===== src/rtl/simple_axi_slave_mem.sv =====
// Single-outstanding, single-beat AXI4 slave backed by a byte-strobed register array.
// Each B/R response is delayed by LATENCY idle cycles through a down-counter.
module simple_axi_slave_mem #(
    parameter int WIDTH       = 64,
    parameter int DEPTH_BYTES = 128,
    parameter int LATENCY     = 0
) (
    input  logic               clk,
    input  logic               rstn,
    input  logic               s_axi_awvalid,
    output logic               s_axi_awready,
    input  logic [31:0]        s_axi_awaddr,
    input  logic [2:0]         s_axi_awsize,
    input  logic               s_axi_wvalid,
    output logic               s_axi_wready,
    input  logic [WIDTH-1:0]   s_axi_wdata,
    input  logic [WIDTH/8-1:0] s_axi_wstrb,
    input  logic               s_axi_wlast,
    output logic               s_axi_bvalid,
    input  logic               s_axi_bready,
    output logic [1:0]         s_axi_bresp,
    input  logic               s_axi_arvalid,
    output logic               s_axi_arready,
    input  logic [31:0]        s_axi_araddr,
    input  logic [2:0]         s_axi_arsize,
    output logic               s_axi_rvalid,
    input  logic               s_axi_rready,
    output logic [WIDTH-1:0]   s_axi_rdata,
    output logic [1:0]         s_axi_rresp,
    output logic               s_axi_rlast
);

    localparam int NLANES  = WIDTH / 8;
    localparam int LSB     = $clog2(NLANES);
    localparam int NWORDS  = DEPTH_BYTES / NLANES;
    localparam int IW      = (NWORDS > 1) ? $clog2(NWORDS) : 1;
    localparam logic [31:0] DEPTH_L = 32'(DEPTH_BYTES);
    localparam logic [7:0]  LAT_L   = 8'(LATENCY);

    localparam logic [1:0] RESP_OKAY   = 2'b00;
    localparam logic [1:0] RESP_SLVERR = 2'b10;
    localparam logic [1:0] RESP_DECERR = 2'b11;

    // state   | meaning
    // IDLE    | waiting for a request; AW wins over AR
    // AW_ACK  | awready pulse, address captured
    // W_WAIT  | waiting for wvalid
    // W_ACK   | wready pulse, memory updated on OKAY
    // B_LAT   | latency countdown before write response
    // B_RESP  | bvalid held until bready
    // AR_ACK  | arready pulse, read word registered
    // R_LAT   | latency countdown before read response
    // R_RESP  | rvalid/rlast held until rready
    typedef enum logic [3:0] {
        IDLE, AW_ACK, W_WAIT, W_ACK, B_LAT, B_RESP, AR_ACK, R_LAT, R_RESP
    } state_t;

    state_t           r_state;
    logic [7:0]       r_cnt;
    logic [31:0]      r_addr;
    logic [2:0]       r_size;
    logic             r_awready;
    logic             r_wready;
    logic             r_bvalid;
    logic [1:0]       r_bresp;
    logic             r_arready;
    logic             r_rvalid;
    logic [WIDTH-1:0] r_rdata;
    logic [1:0]       r_rresp;
    logic             r_rlast;

    // Not reset; contents are zero at configuration/power-up on the target fabric.
    logic [WIDTH-1:0] r_mem [NWORDS];

    function automatic logic [1:0] f_addr_resp(input logic [31:0] addr, input logic [2:0] size);
        logic [31:0] mask;
        mask = (32'd1 << size) - 32'd1;
        if (addr >= DEPTH_L)
            return RESP_DECERR;
        if ((size > 3'd3) || ((addr & mask) != 32'd0))
            return RESP_SLVERR;
        return RESP_OKAY;
    endfunction

    logic [1:0]    w_aw_resp;
    logic [1:0]    w_w_resp;
    logic [1:0]    w_ar_resp;
    logic [IW-1:0] w_w_idx;
    logic [IW-1:0] w_ar_idx;
    logic          w_mem_we;

    assign w_aw_resp = f_addr_resp(r_addr, r_size);
    assign w_w_resp  = (w_aw_resp != RESP_OKAY) ? w_aw_resp :
                       (!s_axi_wlast ? RESP_SLVERR : RESP_OKAY);
    assign w_ar_resp = f_addr_resp(s_axi_araddr, s_axi_arsize);
    assign w_w_idx   = IW'(r_addr >> LSB);
    assign w_ar_idx  = IW'(s_axi_araddr >> LSB);
    assign w_mem_we  = (r_state == W_ACK) && (w_w_resp == RESP_OKAY);

    // A beat accepted in W_ACK commits even if reset lands on the same edge.
    always_ff @(posedge clk) begin
        if (w_mem_we) begin
            for (int k = 0; k < NLANES; k++) begin
                if (s_axi_wstrb[k])
                    r_mem[w_w_idx][k*8 +: 8] <= s_axi_wdata[k*8 +: 8];
            end
        end
    end

    always_ff @(posedge clk) begin
        if (!rstn) begin
            r_state   <= IDLE;
            r_cnt     <= 8'd0;
            r_addr    <= 32'd0;
            r_size    <= 3'd0;
            r_awready <= 1'b0;
            r_wready  <= 1'b0;
            r_bvalid  <= 1'b0;
            r_bresp   <= RESP_OKAY;
            r_arready <= 1'b0;
            r_rvalid  <= 1'b0;
            r_rdata   <= '0;
            r_rresp   <= RESP_OKAY;
            r_rlast   <= 1'b0;
        end else begin
            r_awready <= 1'b0;
            r_wready  <= 1'b0;
            r_arready <= 1'b0;
            case (r_state)
                IDLE: begin
                    if (s_axi_awvalid) begin
                        r_state   <= AW_ACK;
                        r_awready <= 1'b1;
                    end else if (s_axi_arvalid) begin
                        r_state   <= AR_ACK;
                        r_arready <= 1'b1;
                    end
                end
                AW_ACK: begin
                    r_addr  <= s_axi_awaddr;
                    r_size  <= s_axi_awsize;
                    r_state <= W_WAIT;
                end
                W_WAIT: begin
                    if (s_axi_wvalid) begin
                        r_state  <= W_ACK;
                        r_wready <= 1'b1;
                    end
                end
                W_ACK: begin
                    r_bresp <= w_w_resp;
                    if (LATENCY > 0) begin
                        r_state <= B_LAT;
                        r_cnt   <= LAT_L;
                    end else begin
                        r_state  <= B_RESP;
                        r_bvalid <= 1'b1;
                    end
                end
                B_LAT: begin
                    r_cnt <= r_cnt - 8'd1;
                    if (r_cnt == 8'd1) begin
                        r_state  <= B_RESP;
                        r_bvalid <= 1'b1;
                    end
                end
                B_RESP: begin
                    if (s_axi_bready) begin
                        r_state  <= IDLE;
                        r_bvalid <= 1'b0;
                    end
                end
                AR_ACK: begin
                    r_addr  <= s_axi_araddr;
                    r_size  <= s_axi_arsize;
                    r_rresp <= w_ar_resp;
                    r_rdata <= (w_ar_resp == RESP_OKAY) ? r_mem[w_ar_idx] : '0;
                    if (LATENCY > 0) begin
                        r_state <= R_LAT;
                        r_cnt   <= LAT_L;
                    end else begin
                        r_state  <= R_RESP;
                        r_rvalid <= 1'b1;
                        r_rlast  <= 1'b1;
                    end
                end
                R_LAT: begin
                    r_cnt <= r_cnt - 8'd1;
                    if (r_cnt == 8'd1) begin
                        r_state  <= R_RESP;
                        r_rvalid <= 1'b1;
                        r_rlast  <= 1'b1;
                    end
                end
                R_RESP: begin
                    if (s_axi_rready) begin
                        r_state  <= IDLE;
                        r_rvalid <= 1'b0;
                        r_rlast  <= 1'b0;
                    end
                end
                default: r_state <= IDLE;
            endcase
        end
    end

    assign s_axi_awready = r_awready;
    assign s_axi_wready  = r_wready;
    assign s_axi_bvalid  = r_bvalid;
    assign s_axi_bresp   = r_bresp;
    assign s_axi_arready = r_arready;
    assign s_axi_rvalid  = r_rvalid;
    assign s_axi_rdata   = r_rdata;
    assign s_axi_rresp   = r_rresp;
    assign s_axi_rlast   = r_rlast;

endmodule


===== config.mk =====
export PLATFORM = ihp-sg13g2
export DESIGN_NAME = simple_axi_slave_mem
export DESIGN_NICKNAME = d
export VERILOG_FILES = /design/src/rtl/simple_axi_slave_mem.sv
export SDC_FILE = /design/constraint.sdc
export NUM_CORES = 1
export LEC_CHECK = 0
export BUFFER_PORTS_ARGS = -buffer_cell sg13g2_buf_1
export CAP_MARGIN = 5
export CORE_ASPECT_RATIO = 1.5
export CORE_UTILIZATION = 45
export DETAILED_ROUTE_END_ITERATION = 8
export MAX_ROUTING_LAYER = Metal4
export PLACE_DENSITY = 0.69
export SKIP_LAST_GASP = 1
export SYNTH_ARGS = -nofsm -noshare
export SYNTH_HDL_FRONTEND = slang
export SYNTH_SLANG_ARGS = --single-unit

===== constraint.sdc =====
create_clock -name clk -period 2.65 [get_ports clk]
set_input_delay 0.265 -clock clk [delete_from_list [all_inputs] [get_ports clk]]
set_output_delay 0.265 -clock clk [all_outputs]
set_load 0.005 [all_outputs]

==> metrics.yaml, run 1 <==
die_h_um: 608
ys_seq_elements: 1144
drv_slew: 0
route.detailed.drc: 0
grt_pass1_vias: 35397
max_freq_mhz: 427
design.core.area_um2: 218000
rsz0062_at_grt: "no"
totalWireLength_um: 191000
avgSynthCellArea_um2: 26.5
num_io_pins: 224
max-cap-violations: 0
skew_ns: 0.0230
finalCriticalPeriod_ns: 2.34
clk_latency_ns: 0.43
placed_area_um2: 106000
hold_ws_ns: 0.0977
ant_nets: 0
post-route-util_pct: 53.8
gp_congestion: 0.655
wl_per_cell_um: 35.8
clk_pin_slew_ns: 0.03
initial_utilization_pct: 45.2
dp_hpwl_um: 141000
groute.usage.overall_pct: 13.2
fin_total_pwr_mw: 44.3
area_growth_syn_to_layout_pct: 18.9
port_buffers: 223
cts_root_buf: "buf_16"
vias_per_cell: 6.10
endpoint_kind: "register"
dp_cells: 5032
drive_above_1_share_pct: 5.38
p_leak_nw: 7100
setup_viol: 0
status: "finished, violations left"
fin_nets: 5474
crit_arrival_ns: 2.64
layout_common_cells: "dfrbpq_1 (1144), tiehi (1144), mux2_1 (1083)"
die_x_um: 417
vias: 32576
cts_tree: "done"
cts-resized-gates: 0
instances_no_fill: 5339
h-tree-depth: 5
post-place-ws_ns: 0.301
antenna_found_initial: 2
drt-initial-drc-count: 1676
rows: 151
synth_ff_type: "dfrbpq_1"
finalHoldViolations: 0
cts_hold_buf: 74
firstDrtPassIters: 5
grt_pass1_wl_um: 281000
setup_tns_ns: 0
timing.final.crit_share_pct: 88.4
synthDistinctLibCells: 37
yosysSeqAreaShare_pct: 56.9
max-vdd-ir-drop_mv: 7.31
cp_max_fo: 8
layout_setup_ws_ns: 0.309
criticalPathCategory: "register to register"
p_per_area_nw_per_um2: 378
nWellTaps: 0
grt_max_degree: 17
violations: "fanout limit"
die_area_um2: 254000
start_kind: "register"
syn_area_um2: 98500
relSlewSlack_pct: 81.8
cts_buffers: 192
yosys_warnings: 1
final_cell_area_um2: 117000
synth_cells: 3717
required_ns: 2.95
grt-ovfl-total: 0
clockBufferDepth: 4
cts_sinks: 1144
worst_slew_pin_slew_ns: 0.456
min_path_type: "input port to register"
regToRegSetupSlack_ns: 0.31
cts_setup_buffers: 0
drv_fanout: 1
==> critical path, cell delays in order (launching register included) <==
cell and delay, ns:
dfrbpq_1 0.18, nor4_2 0.16, nand4_1 0.31, nor3_2 0.44
buf_8 0.20, buf_2 0.12, buf_1 0.17, and4_1 0.39
mux2_1 0.23
==> routing by layer <==
layer   part of all wire, %  wire length [um]  GRT usage [%]
Metal2                   56            107000           24.0
Metal3                   43             81400           15.0
Metal5                    0                 0              -
Metal4                  1.7              3170         0.0889
==> report_power, final <==
group          internal (mW)  total (mW)  switching (mW)
clock network           11.4        16.8            5.49
logic                   1.34        2.77            1.43
registers               24.4        24.7           0.287
==> Yosys cell counts (all sizes together), types with 11 or more instances <==
master	number	area [um2]
nor3	16	152
a21o	67	851
and4	131	1900
nand3	38	345
nand2	103	748
mux4	232	8840
nor4	13	174
a22oi	107	1160
or3	11	140
nand4	16	174
a221oi	13	189
a21oi	100	913
nand2b	49	445
nor2	65	475
dfrbpq	1144	56000
buf	475	5740
o21ai	13	118
mux2	1083	19600
==> final timing paths <==
check | from | depth (start not counted) | to
setup / recovery | r_addr[16]$_SDFFE_PN0P_ | 8 | r_mem[10][1]$_DFFE_PP_
hold / removal | s_axi_wdata[47] | 2 | r_mem[13][47]$_DFFE_PP_
setup reg to reg | r_addr[16]$_SDFFE_PN0P_ | 8 | r_mem[10][1]$_DFFE_PP_
hold reg to reg | s_axi_bvalid$_SDFFE_PN0P_ | 2 | s_axi_bvalid$_SDFFE_PN0P_
==> logic make-up (layout without fill, tap and decap cells) <==
family | after synthesis | after routing | synth area share [%]
flops | 1144 | 1144 | 56.9
buf+inv | 480 | 957 | 5.85
compound gates | 300 | 300 | 3.28
simple gates | 471 | 471 | 4.94
other cells | 1 | 1146 | 0.00737
mux | 1315 | 1315 | 28.9
xor+xnor | 6 | 6 | 0.0884
==> registers in the layout, summed over array words and instances (netlist names) <==
signal         count
r_size             3
s_axi_awready      1
s_axi_rdata       64
s_axi_wready       1
r_cnt              8
r_addr            32
s_axi_bresp        2
s_axi_arready      1
r_mem           1024
s_axi_bvalid       1
s_axi_rlast        1
r_state            4
s_axi_rresp        2
==> layout make-up <==
class                      instances  area, um2
timing repair buffer             745       6700
clock buffer                     207       9390
fill                           10913     101000
sequential                      1144      56000
multi-input combinational       2092      36700
inverter                           5       27.2
antenna                            2       10.9
tie                             1144       8300
(Power assumes the default switching activity.)
==> run 2, diff against run 1 <==
- clock period: 2.65 -> 2.3 ns (I/O delays scaled with it)
==> run 2 against run 1 <==
The run still ends with fanout limit unresolved; routed wire length increased by 0.81%; cell count increased by 1.6%; fmax increased by 12%; die area unchanged; cell area increased by 0.70%; sequential share of layout area decreased by 0.33 points; largest cell class unchanged.
==> metrics.yaml, run 2 (synthesis gave the netlist of run 1 again) <==
setup_tns_ns: 0
wl_metal4_um: 4360
cp_num_buf_inv: 3
route.detailed.drc: 0
maxUsedRoutingLayer: "Metal4"
worst_path_most_repeated_cell: "buf_1"
final_cell_area_um2: 118000
post-place-ws_ns: 0.162
area_growth_syn_to_layout_pct: 19.8
dp_hpwl_um: 142000
slowest_stage: "and4_1"
cp_max_fo: 8
nWellTaps: 0
layout_setup_ws_ns: 0.208
grt_pass1_vias: 35663
ant_nets: 0
totalWireLength_um: 193000
timing.final.crit_share_pct: 90.9
clk_pin_slew_ns: 0.02
endpoint_kind: "register"
port_buffers: 223
cts_sinks: 1144
cts_tree: "done"
grt_pass1_wl_um: 283000
cts_setup_buffers: 0
violations: "fanout limit"
cts_root_buf: "buf_16"
layout_common_cells: "dfrbpq_1 (1144), tiehi (1144), mux2_1 (1083)"
fin_nets: 5558
clockBufferDepth: 4
clk_latency_ns: 0.43
criticalPathCategory: "register to register"
dp_cells: 5097
skew_ns: 0.0172
start_kind: "register"
drv_fanout: 1
cp_cell_sequence: "nor4_2, nand4_1, nor3_2, buf_8, buf_1, buf_1, and4_1, mux2_1"
vias_per_cell: 6.10
drive_above_1_share_pct: 6.14
setup_viol: 0
drt-initial-drc-count: 1738
relSlewSlack_pct: 80.0
drv_slew: 0
placed_area_um2: 107000
cts_buffers: 192
finalHoldViolations: 0
wl_metal3_um: 82400
wl_per_cell_um: 35.6
largest_reg_flops: 1024
min_path_type: "input port to register"
antenna_found_initial: 3
initial_utilization_pct: 45.2
rows: 151
die_area_um2: 254000
cpPeakStageDelay_ns: 0.39
max-cap-violations: 0
hold_ws_ns: 0.107
grt-ovfl-total: 0
crit_arrival_ns: 2.40
die_x_um: 417
h-tree-depth: 5
firstDrtPassIters: 6
status: "finished, violations left"
design.core.area_um2: 218000
max-vdd-ir-drop_mv: 9.75
vias: 33071
groute.usage.overall_pct: 13.3
finalCriticalPeriod_ns: 2.09
crit_family: "simple AND/OR/NAND/NOR gates"
grt_max_degree: 17
rsz0062_at_grt: "no"
max_freq_mhz: 478
num_io_pins: 224
die_h_um: 608
gp_congestion: 0.653
regMostFlops: "r_mem"
required_ns: 2.60
worst_slew_pin_slew_ns: 0.502
drt-metal2-wl_um: 106000
p_leak_nw: 7040
p_per_area_nw_per_um2: 433
instances_no_fill: 5422
## run 2: area by class of cell
type / instances / area (um2)
Fill cell: 11024 / 99800
Sequential cell: 1144 / 56000
Antenna cell: 1 / 5.44
Tie cell: 1144 / 8300
Timing Repair Buffer: 829 / 7520
Inverter: 5 / 27.2
Multi-Input combinational cell: 2092 / 36700
Clock buffer: 207 / 9390
## run 2: metal layers
layer | global-route usage [%] | vias to the layer above
Metal1 | - | 17118
Metal2 | 23.9 | 15467
Metal3 | 15.1 | 486
Metal4 | 0.314 | 0
Metal5 | - | -
## run 2: path summary, 6_finish.rpt
| kind | startpoint | endpoint | slack [ns] | cells past startpoint |
|---|---|---|---|---|
| worst min register to register | s_axi_bvalid$_SDFFE_PN0P_ | s_axi_bvalid$_SDFFE_PN0P_ | 0.30 | 2 |
| worst max register to register | r_addr[14]$_SDFFE_PN0P_ | r_mem[5][10]$_DFFE_PP_ | 0.21 | 8 |
| worst max-delay path | r_addr[14]$_SDFFE_PN0P_ | r_mem[5][10]$_DFFE_PP_ | 0.21 | 8 |
| worst min-delay path | s_axi_awaddr[28] | r_addr[28]$_SDFFE_PN0P_ | 0.11 | 4 |
## run 2: per-stage QoR
step                power (mW)  util [%]
finish                    51.1      54.2
global route              52.3      54.2
global placement          31.6      49.0
detailed placement        31.7      49.0
CTS                       51.2      54.1
floorplan                 30.9         -
## run 2: worst reg2reg max path: cells and delay by family (launching register included)
kind | cells | stage delay, ns
buffers and inverters | 3 | 0.52
AND/OR/NAND/NOR | 4 | 1.02
flip-flops | 1 | 0.19
multiplexers | 1 | 0.23
## run 2: what timing repair did
action | 4_1_cts | 5_1_grt
endpoints found under the hold margin | 190 | 9
gates resized for setup | 0 | 5
hold buffers | 111 | 6
setup endpoints to repair | 0 | 12
## run 2: where the power goes
group / internal, mW / switching, mW / total (mW)
registers: 28.1 / 0.327 / 28.4
logic: 1.63 / 1.68 / 3.31
clock network: 13.1 / 6.31 / 19.4
total: 42.8 / 8.32 / 51.1
==> run 3, diff against run 2 <==
- ABC_CLOCK_PERIOD_IN_PS: unset -> 2300
- RECOVER_POWER: unset -> 100
==> run 3 against run 2 <==
Largest power group unchanged; via count grew 0.33%; critical path depth unchanged; the flow still finishes with violations (fanout limit); clock skew hardly changed.
==> metrics.yaml, run 3 (synthesis gave the netlist of run 1 again) <==
area_growth_syn_to_layout_pct: 19.7
p_sw_mw: 8.32
cts_tree: "done"
cts_buffers: 192
combPwrFrac_pct: 6.5
p_per_area_nw_per_um2: 434
num_io_pins: 224
multi_input_area_um2: 36700
start_kind: "register"
clkPwrFrac_pct: 38.0
fin_total_pwr_mw: 51.1
max-vdd-ir-drop_mv: 9.77
nFillCells: 11033
cpPeakStageDelay_ns: 0.38
firstDrtPassIters: 5
cp_num_buf_inv: 3
criticalPathCategory: "register to register"
dp_cells: 5097
cp_max_fo: 8
vias: 33179
initial_utilization_pct: 45.2
use_metal3_pct: 15.1
drt-metal2-wl_um: 106000
relSlewSlack_pct: 80.0
final_cell_area_um2: 118000
totalWireLength_um: 193000
dp_hpwl_um: 142000
cts_root_buf: "buf_16"
die_x_um: 417
rows: 151
slowest_stage: "a21oi_2"
drive_above_1_share_pct: 5.90
die_area_um2: 254000
endpoint_kind: "register"
crit_family: "buffers and inverters"
pwr-share-seq_pct: 55.6
wl_metal4_um: 4470
setup_viol: 0
clk_pin_slew_ns: 0.02
instances_no_fill: 5422
finalHoldViolations: 0
wl_per_cell_um: 35.6
setup_tns_ns: 0
layout_setup_ws_ns: 0.197
intPower_mw: 42.8
drv_slew: 0
p_leak_nw: 7040
grt_pass1_vias: 35663
grt-ovfl-total: 0
layout_common_cells: "dfrbpq_1 (1144), tiehi (1144), mux2_1 (1083)"
fin_nets: 5558
design.core.area_um2: 218000
finalCriticalPeriod_ns: 2.10
groute.usage.overall_pct: 13.3
regArea_um2: 56000
h-tree-depth: 5
rsz0062_at_grt: "no"
required_ns: 2.59
max_freq_mhz: 476
ant_nets: 0
swShare_pct: 16.3
nWellTaps: 0
regMostFlops: "r_mem"
min_path_type: "input port to register"
drt-initial-drc-count: 1716
clockBufferDepth: 4
largest_reg_flops: 1024
crit_arrival_ns: 2.40
timing.final.crit_share_pct: 91.4
status: "finished, violations left"
worst_slew_pin_slew_ns: 0.502
cts_sinks: 1144
port_buffers: 223
worst_path_most_repeated_cell: "buf_1"
grt_max_degree: 17
die_h_um: 608
clk_latency_ns: 0.43
wl_metal3_um: 82500
skew_ns: 0.0172
gp_congestion: 0.653
grt_use_metal4_pct: 0.314
post-place-ws_ns: 0.162
metal2_usage_pct: 23.9
placed_area_um2: 107000
grt.busiest_layer: "Metal2"
max-cap-violations: 0
antenna_found_initial: 3
drv_fanout: 1
cp_cell_sequence: "o21ai_1, nand3b_1, a21oi_2, buf_1, buf_1, and4_1, buf_1, mux2_1"
vias_per_cell: 6.12
grt_pass1_wl_um: 283000
route.detailed.drc: 0
violations: "fanout limit"
-- run 3: cell types whose count changed in the layout (fill, tap and decap cells not counted) --
cell | before | now
buf_2 | 89 | 81
buf_8 | 11 | 10
and4_1 | 126 | 128
buf_4 | 14 | 12
buf_1 | 598 | 609
and4_2 | 5 | 3
-- run 3: worst register-to-register path, stage by stage (launching register included) --
cell and delay, ns:
dfrbpq_1 0.19, o21ai_1 0.10, nand3b_1 0.12, a21oi_2 0.38, buf_1 0.27, buf_1 0.19
and4_1 0.19, buf_1 0.31, mux2_1 0.24
-- run 3: cell type report --
class                      instances  share of cell area (%)
timing repair buffer             829                    6.34
clock buffer                     207                    7.96
multi-input combinational       2092                    31.1
tie                             1144                    7.04
antenna                            1                 0.00462
inverter                           5                  0.0231
sequential                      1144                    47.5
-- run 3: metrics by stage --
step           util, %  hold WS, ns
6_report          54.1        0.108
5_1_grt           54.1      0.00283
4_1_cts           54.1      0.00362
3_5_place_dp      49.0        0.288
3_3_place_gp      49.0        0.288
2_1_floorplan        -        0.270
-- run 3: layer usage --
| metal | vias to the layer above | part of all wire (%) |
|---|---|---|
| Metal1 | 17113 | - |
| Metal2 | 15577 | 55 |
| Metal3 | 489 | 43 |
| Metal4 | 0 | 2.3 |
| Metal5 | - | 0 |
-- run 3: timing repair --
action                                  CTS  global route
hold endpoints to repair                190             9
endpoints found under the setup margin    0            12
gates resized for setup                   0             5
hold buffers                            111             6
setup buffers                             0             0
-- run 3: power by group through the flow --
stage	logic, mW	registers, mW	clock network (mW)
CTS	3.27	28.4	19.5
finish	3.30	28.4	19.4
floorplan	2.42	28.5	0
global route	3.60	28.5	20.3
global placement	3.03	28.6	0
detailed placement	3.07	28.6	0
-- run 3: final timing paths --
kind                                                start                   endpoint  slack, ns  depth (start not counted)
worst max-delay path               r_addr[0]$_SDFFE_PN0P_     r_mem[9][32]$_DFFE_PP_       0.20                          8
worst min register to register  s_axi_bvalid$_SDFFE_PN0P_  s_axi_bvalid$_SDFFE_PN0P_       0.30                          2
worst max register to register     r_addr[0]$_SDFFE_PN0P_     r_mem[9][32]$_DFFE_PP_       0.20                          8
worst min-delay path                     s_axi_awaddr[28]    r_addr[28]$_SDFFE_PN0P_       0.11                          4
